## config.mk

```make
export PLATFORM = asap7
export DESIGN_NAME = aes_vector_sequencer
export DESIGN_NICKNAME = d
export VERILOG_FILES = /design/src/rtl/aes_vector_sequencer.sv
export SDC_FILE = /design/constraint.sdc
export NUM_CORES = 2
export LEC_CHECK = 0
export ABC_AREA = 1
export BUFFER_PORTS_ARGS = -buffer_cell BUFx2_ASAP7_75t_R
export CAP_MARGIN = 10
export CORE_MARGIN = 1
export CORE_UTILIZATION = 60
export CORNER = BC
export DETAILED_ROUTE_END_ITERATION = 16
export MAX_ROUTING_LAYER = M5
export PLACE_DENSITY = 0.8
export SYNTH_ARGS = -nofsm -noshare
export SYNTH_HDL_FRONTEND = slang
export SYNTH_SLANG_ARGS = --single-unit
```

## constraint.sdc

```tcl
# times in ps, capacitances in fF
create_clock -name clk -period 430 [get_ports clk]
set_input_delay 129 -clock clk [delete_from_list [all_inputs] [get_ports clk]]
set_output_delay 129 -clock clk [all_outputs]
set_load 0.5 [all_outputs]
```

## src/rtl/aes_vector_sequencer.sv

```systemverilog
// rtl/aes_vector_sequencer.sv - AES encoder test-vector sequencer with expected-result pipeline and statistics
module aes_vector_sequencer #(
  parameter int KEY_SIZE   = 128,
  parameter int LATENCY    = 10,
  parameter int SWEEP_BITS = 128,
  parameter int CNT_W      = 32
) (
  input  logic                clk,
  input  logic                rst_n,
  input  logic                vec_valid,
  output logic                vec_ready,
  input  logic                vec_seeded,
  input  logic                vec_last,
  input  logic [127:0]        vec_plain,
  input  logic [KEY_SIZE-1:0] vec_key,
  input  logic [127:0]        vec_expect,
  output logic [127:0]        dut_plain,
  output logic [KEY_SIZE-1:0] dut_key,
  output logic                dut_in_valid,
  input  logic [127:0]        dut_out,
  input  logic                dut_out_valid,
  output logic [CNT_W-1:0]    pass_count,
  output logic [CNT_W-1:0]    fail_count,
  output logic [CNT_W-1:0]    seeded_count,
  output logic [CNT_W-1:0]    proto_err_count,
  output logic [CNT_W-1:0]    first_fail_idx,
  output logic                done
);

  typedef enum logic [2:0] {
    S_IDLE, S_DIRECT, S_SWEEP_T, S_SWEEP_I, S_SWEEP_F, S_DRAIN, S_DONE
  } state_e;

  localparam logic [7:0] SWEEP_LAST = 8'(SWEEP_BITS - 1);
  localparam logic [5:0] DRAIN_LAST = 6'(LATENCY - 1);

  state_e              state_q, state_d;
  logic [127:0]        plain_q, plain_d;
  logic [KEY_SIZE-1:0] key_q, key_d;
  logic [127:0]        expect_q, expect_d;
  logic                last_q, last_d;
  logic [7:0]          bit_q, bit_d;
  logic [5:0]          drain_q, drain_d;
  logic [CNT_W-1:0]    issue_idx_q, issue_idx_d;
  logic [127:0]        hold_plain_q, hold_plain_d;
  logic [KEY_SIZE-1:0] hold_key_q, hold_key_d;
  logic [CNT_W-1:0]    pass_q, pass_d, fail_q, fail_d;
  logic [CNT_W-1:0]    seeded_q, seeded_d, proto_q, proto_d;
  logic [CNT_W-1:0]    first_fail_q, first_fail_d;

  logic                pipe_issued_q  [LATENCY];
  logic                pipe_issued_d  [LATENCY];
  logic                pipe_checked_q [LATENCY];
  logic                pipe_checked_d [LATENCY];
  logic [127:0]        pipe_expect_q  [LATENCY];
  logic [127:0]        pipe_expect_d  [LATENCY];
  logic [CNT_W-1:0]    pipe_index_q   [LATENCY];
  logic [CNT_W-1:0]    pipe_index_d   [LATENCY];

  logic                issue;
  logic                issue_checked;
  logic [127:0]        issue_plain;
  logic [KEY_SIZE-1:0] issue_key;

  function automatic logic [CNT_W-1:0] sat_inc(input logic [CNT_W-1:0] v);
    return (&v) ? v : v + CNT_W'(1);
  endfunction

  always_comb begin
    state_d       = state_q;
    plain_d       = plain_q;
    key_d         = key_q;
    expect_d      = expect_q;
    last_d        = last_q;
    bit_d         = bit_q;
    drain_d       = drain_q;
    issue         = 1'b0;
    issue_checked = 1'b0;
    issue_plain   = plain_q;
    issue_key     = key_q;

    case (state_q)
      S_IDLE: begin
        bit_d = 8'd0;
        if (vec_valid) begin
          plain_d  = vec_plain;
          key_d    = vec_key;
          expect_d = vec_expect;
          last_d   = vec_last;
          state_d  = vec_seeded ? S_SWEEP_T : S_DIRECT;
        end
      end
      S_DIRECT: begin
        issue         = 1'b1;
        issue_checked = 1'b1;
        drain_d       = 6'd0;
        state_d       = last_q ? S_DRAIN : S_IDLE;
      end
      S_SWEEP_T, S_SWEEP_I: begin
        issue       = 1'b1;
        issue_plain = plain_q ^ (128'd1 << bit_q);
        if (state_q == S_SWEEP_I) issue_key = ~key_q;
        if (bit_q == SWEEP_LAST) begin
          bit_d   = 8'd0;
          state_d = (state_q == S_SWEEP_T) ? S_SWEEP_I : S_SWEEP_F;
        end else begin
          bit_d = bit_q + 8'd1;
        end
      end
      S_SWEEP_F: begin
        issue   = 1'b1;
        drain_d = 6'd0;
        state_d = last_q ? S_DRAIN : S_IDLE;
      end
      S_DRAIN: begin
        if (drain_q == DRAIN_LAST) state_d = S_DONE;
        else drain_d = drain_q + 6'd1;
      end
      default: state_d = S_DONE;
    endcase
  end

  // Issue side: outputs hold their last issued value between issues.
  always_comb begin
    issue_idx_d  = issue ? issue_idx_q + CNT_W'(1) : issue_idx_q;
    hold_plain_d = issue ? issue_plain : hold_plain_q;
    hold_key_d   = issue ? issue_key : hold_key_q;

    pipe_issued_d[0]  = issue;
    pipe_checked_d[0] = issue_checked;
    pipe_expect_d[0]  = expect_q;
    pipe_index_d[0]   = issue_idx_q;
    for (int i = 1; i < LATENCY; i++) begin
      pipe_issued_d[i]  = pipe_issued_q[i-1];
      pipe_checked_d[i] = pipe_checked_q[i-1];
      pipe_expect_d[i]  = pipe_expect_q[i-1];
      pipe_index_d[i]   = pipe_index_q[i-1];
    end
  end

  // Tail check runs every cycle, independent of whatever is being issued.
  always_comb begin
    pass_d       = pass_q;
    fail_d       = fail_q;
    seeded_d     = seeded_q;
    proto_d      = proto_q;
    first_fail_d = first_fail_q;
    if (dut_out_valid != pipe_issued_q[LATENCY-1]) begin
      proto_d = sat_inc(proto_q);
    end else if (dut_out_valid) begin
      if (!pipe_checked_q[LATENCY-1]) begin
        seeded_d = sat_inc(seeded_q);
      end else if (dut_out == pipe_expect_q[LATENCY-1]) begin
        pass_d = sat_inc(pass_q);
      end else begin
        fail_d = sat_inc(fail_q);
        if (fail_q == '0) first_fail_d = pipe_index_q[LATENCY-1];
      end
    end
  end

  always_ff @(posedge clk or negedge rst_n) begin
    if (!rst_n) begin
      state_q      <= S_IDLE;
      plain_q      <= '0;
      key_q        <= '0;
      expect_q     <= '0;
      last_q       <= 1'b0;
      bit_q        <= 8'd0;
      drain_q      <= 6'd0;
      issue_idx_q  <= '0;
      hold_plain_q <= '0;
      hold_key_q   <= '0;
      pass_q       <= '0;
      fail_q       <= '0;
      seeded_q     <= '0;
      proto_q      <= '0;
      first_fail_q <= '0;
      for (int i = 0; i < LATENCY; i++) begin
        pipe_issued_q[i]  <= 1'b0;
        pipe_checked_q[i] <= 1'b0;
        pipe_expect_q[i]  <= '0;
        pipe_index_q[i]   <= '0;
      end
    end else begin
      state_q      <= state_d;
      plain_q      <= plain_d;
      key_q        <= key_d;
      expect_q     <= expect_d;
      last_q       <= last_d;
      bit_q        <= bit_d;
      drain_q      <= drain_d;
      issue_idx_q  <= issue_idx_d;
      hold_plain_q <= hold_plain_d;
      hold_key_q   <= hold_key_d;
      pass_q       <= pass_d;
      fail_q       <= fail_d;
      seeded_q     <= seeded_d;
      proto_q      <= proto_d;
      first_fail_q <= first_fail_d;
      for (int i = 0; i < LATENCY; i++) begin
        pipe_issued_q[i]  <= pipe_issued_d[i];
        pipe_checked_q[i] <= pipe_checked_d[i];
        pipe_expect_q[i]  <= pipe_expect_d[i];
        pipe_index_q[i]   <= pipe_index_d[i];
      end
    end
  end

  assign vec_ready       = (state_q == S_IDLE);
  assign done            = (state_q == S_DONE);
  assign dut_in_valid    = issue;
  assign dut_plain       = issue ? issue_plain : hold_plain_q;
  assign dut_key         = issue ? issue_key : hold_key_q;
  assign pass_count      = pass_q;
  assign fail_count      = fail_q;
  assign seeded_count    = seeded_q;
  assign proto_err_count = proto_q;
  assign first_fail_idx  = first_fail_q;

endmodule

```

==> impl_metrics.csv <==
group,metric,value,unit
die,die_area,2450,µm²
power,total_leakage_power,704.2,nW
clock_network,cts_buffer_depth,3,
clock_network,clock-root-buffer,"BUFx16f_ASAP7_75t_R",
die,dieHeight,49.50,µm
logic_synthesis,netlist_top_cells_count,"DFFASRHQNx1_ASAP7_75t_R (2,470), INVx1_ASAP7_75t_R (1,864), NAND2x1_ASAP7_75t_R (517)",
setup_path,path_max_fanout,21,
placement,detailed_place_hpwl,19480,µm
die,io_pins,937,
logic_synthesis,synth-seq-area-share,69.17,%
drt,routed-via-count,76470,
timing,maxSlewViolCount,0,
clock_network,cts-buffers-inserted,113,
status,outcome,"finished with violations",
timing,finalHoldWorstSlack,19.19,ps
global_routing,grt_remaining_overflow,0,
logic_synthesis,synth_seq_cells,2470,
drt,drt_iter0_drc,2373,
global_routing,gr-max-usage-layer,"M2",
cells_and_area,antenna-diode-count,0,
die,initial_standard_cell_utilization_of_the_core,60.35,%
power,ir_worst_vdd,8.897,mV
cells_and_area,post_route_cells_drive_above_1_share,21.63,%
setup_path,critPathLaunchType,"flip-flop",
timing,timing.clock.skew,15.77,ps
setup_path,crit_path_max_incr_delay,58,ps
status,violated_checks,"setup timing",
timing,tightest_slew,314.7,ps
timing,tns,-3275,ps
cells_and_area,register_cell_area_after_layout,936.3,µm²
global_routing,use_m4,6.405,%
setup_path,cp.arrival,321,ps
cells_and_area,n_fill_cell,9232,
logic_synthesis,synthFlopType,"DFFASRHQNx1_ASAP7_75t_R",
setup_path,cell_by_cell_trace_of_the_critical_path,"INVx2 > OA21x2 > INVx2 > NAND2x2 > NAND2x2 > BUFx6f > BUFx12f > BUFx12f > NOR2x1 > AO21x1 > BUFx2",
min_path,holdCritPathClass,"flip-flop to flip-flop",
run,max-cap-violations,0,
timing,final-hold-violation-count,0,
timing,setup_viol_count_final,255,
clock_network,cts.htree.levels,3,
die,num_rows,175,
clock_network,cts_tree,"done",
logic_synthesis,yosysTopAreaCellShare,69.17,%
logic_synthesis,synth.top_cells.by_area,"DFFASRHQNx1_ASAP7_75t_R (69%), INVx1_ASAP7_75t_R (6.0%), XOR2x2_ASAP7_75t_R (4.3%), NAND2x1_ASAP7_75t_R (3.3%), NOR2x1_ASAP7_75t_R (3.2%)",
drt,drtAntennaViolNets,0,
cells_and_area,postLayoutCoreUtil,72.86,%
global_routing,grt_start_max_net_pins,143,
drt,totalWireLength,27350,µm
timing,max_freq,2221,MHz
power,p_per_area,20350,nW/µm²
timing,finalWorstSetupSlack,-20.25,ps
setup_path,crit_path_top_delay_cell,"DFFASRHQNx1_ASAP7_75t_R",
timing,min_period_over_period,104.7,%
cells_and_area,multi_input_comb_area,320.9,µm²
die,core_area,2243,µm²
clock_network,clock_sink_count,2470,
logic_synthesis,syn_inst,7602,
global_routing,first_global_vias,70680,
drt,vias_per_cell,6.550,
logic_synthesis,yosysMostFrequentCell,"DFFASRHQNx1_ASAP7_75t_R",
clock_network,clk_latency,91,ps
logic_synthesis,yosysTopAreaCell,"DFFASRHQNx1_ASAP7_75t_R",
drt,drt-pass1-iter-count,5,
timing,worst_slew_margin_relative_to_its_limit,1.643,%
logic_synthesis,synthDistinctLibCells,37,
setup_path,worstSetupEndpointType,"output port",
setup_path,path_class,"flip-flop to output port",
placement,gp_congestion,0.6911,
global_routing,global_route.usage.total,17.18,%
logic_synthesis,async_reset_ff_share,100.0,%
timing,rsz0062_at_grt,"true",
timing,final_worst_path_period_need,450.2,ps
cells_and_area,nNetsFinal,11660,
cells_and_area,area_growth_syn_to_layout,20.73,%
global_routing,use_m3,27.43,%
placement,port-buffer-count,936,
die,fp.dieW,49.50,µm
clock_network,clock_edge_transition_at_the_registers_on_the_reported_setup_and_hold_paths,18,ps
logic_synthesis,yosys_warnings,1,
setup_path,timing.critical_path.required,301,ps
global_routing,m2_usage,28.11,%
drt,avgRoutedWirePerCell,2.342,µm
power,power.total,33.25,mW
logic_synthesis,synth_area_per_cell,0.1781,µm²
logic_synthesis,netlist_area_before_placement,1354,µm²
global_routing,grt_pass1_wl,40510,µm
placement,dp_worst_slack,32.23,ps
drt,number_of_design_rule_violations_left_after_detail_routing,0,
per-layer routing:
metal | routed length [µm] | vias up
M1 | - | 26860
M2 | 7687 | 42600
M3 | 13910 | 6223
M4 | 4604 | 787
M5 | 1147 | 0
M6 | 0 | 0
M7 | 0 | -
layout make-up:
type                    instances  share of cell area, %
clock buffers                 170                  3.561
clock inverters                43                 0.4523
tie cells                    2470                  6.611
inverters                    1877                  5.044
flip-flops and latches       2470                  57.30
well taps                     438                 0.7816
multi-input cells            3007                  19.64
repair buffers               1201                  6.615
placed cells by master, fill, tap and decap left out, types with 4 or more instances in the layout:
cell / count
BUFx16f_ASAP7_75t_R: 11
NOR3x1_ASAP7_75t_R: 23
AND3x4_ASAP7_75t_R: 9
BUFx24_ASAP7_75t_R: 109
INVx4_ASAP7_75t_R: 10
BUFx2_ASAP7_75t_R: 853
AO32x1_ASAP7_75t_R: 8
NOR2x1_ASAP7_75t_R: 450
OA21x2_ASAP7_75t_R: 267
XOR2x2_ASAP7_75t_R: 364
AND2x4_ASAP7_75t_R: 7
INVx1_ASAP7_75t_R: 1856
AND2x2_ASAP7_75t_R: 127
TIEHIx1_ASAP7_75t_R: 2470
BUFx6f_ASAP7_75t_R: 77
OA211x2_ASAP7_75t_R: 4
NAND3x1_ASAP7_75t_R: 43
AO21x2_ASAP7_75t_R: 9
NAND2x1_ASAP7_75t_R: 514
XNOR2x2_ASAP7_75t_R: 132
DFFASRHQNx1_ASAP7_75t_R: 2470
AO21x1_ASAP7_75t_R: 414
BUFx4f_ASAP7_75t_R: 12
BUFx12f_ASAP7_75t_R: 51
AND5x1_ASAP7_75t_R: 7
INVx5_ASAP7_75t_R: 10
NOR2x2_ASAP7_75t_R: 55
BUFx12_ASAP7_75t_R: 17
OR4x1_ASAP7_75t_R: 29
NAND2x2_ASAP7_75t_R: 12
INVx3_ASAP7_75t_R: 11
AOI21x1_ASAP7_75t_R: 55
BUFx3_ASAP7_75t_R: 218
BUFx8_ASAP7_75t_R: 19
INVx2_ASAP7_75t_R: 19
AND3x1_ASAP7_75t_R: 297
CKINVDCx5p33_ASAP7_75t_R: 4
OAI21x1_ASAP7_75t_R: 94
AND4x2_ASAP7_75t_R: 4
AND4x1_ASAP7_75t_R: 69
path summary, 6_finish.rpt:
| check | from | to | slack [ps] | cells past startpoint |
|---|---|---|---|---|
| worst max-delay path | state_q[1]$_DFFE_PN0P_ | dut_key[108] | -20 | 11 |
| worst min-delay path | pipe_expect_d[647]$_DFF_PN0_ | pipe_expect_d[519]$_DFF_PN0_ | 19 | 1 |
| max in group asynchronous | rst_n | pipe_expect_d[962]$_DFF_PN0_ | 156 | 2 |
| worst min register to register | pipe_expect_d[647]$_DFF_PN0_ | pipe_expect_d[519]$_DFF_PN0_ | 19 | 1 |
| worst max register to register | fail_count[1]$_DFFE_PN0P_ | fail_count[10]$_DFFE_PN0P_ | 107 | 9 |
| min in group asynchronous | rst_n | fail_count[15]$_DFFE_PN0P_ | 49 | 1 |
worst max-delay path, delay by kind of cell (launching register included):
family                 cells  cell delay, ps
buffers and inverters      6              84
AND/OR/NAND/NOR            3              31
AO/OA/AOI/OAI              2              39
flip-flops                 1              58
state kept, by name, summed over array words and instances, names as in the netlist:
signal,count
proto_err_count,32
pipe_index_d,288
first_fail_idx,32
last_q,1
pipe_checked_d,9
fail_count,32
pipe_expect_q,128
key_q,128
pipe_index_q,32
seeded_count,32
pass_count,32
hold_key_q,128
bit_q,8
hold_plain_q,128
plain_q,128
pipe_issued_q,1
pipe_expect_d,1152
drain_q,6
state_q,3
issue_idx_q,32
pipe_issued_d,9
expect_q,128
pipe_checked_q,1
what timing repair did:
action / CTS / global route
pin swaps: 15 / 48
endpoints found under the setup margin: 257 / 257
gates cloned: 27 / 20
hold buffers: 0 / 0
setup buffers: 40 / 29
gates resized for setup: 234 / 174
where the power goes:
group          internal, mW  switching, mW  total, mW
logic                  5.88           5.52       11.4
clock network          4.12           2.98       7.11
registers              13.1           1.66       14.7
stage by stage:
stage	cell area [µm²]	std cells
6_report	1634	11680
2_1_floorplan	1462	10070
3_3_place_gp	1542	11350
4_1_cts	1623	11630
5_1_grt	1634	11680
3_5_place_dp	1542	11350
cell families after synthesis:
logic type	count (synthesis)	share of synthesized area (%)
other	1	0.003231
AOI/OAI and AO/OA	853	6.162
xor gates and xnor gates	498	5.903
and+or+nand+nor	1656	11.31
DFF	2470	69.17
buffers and inverters	2124	7.448
Note: power is estimated with default switching activity, not from simulation.
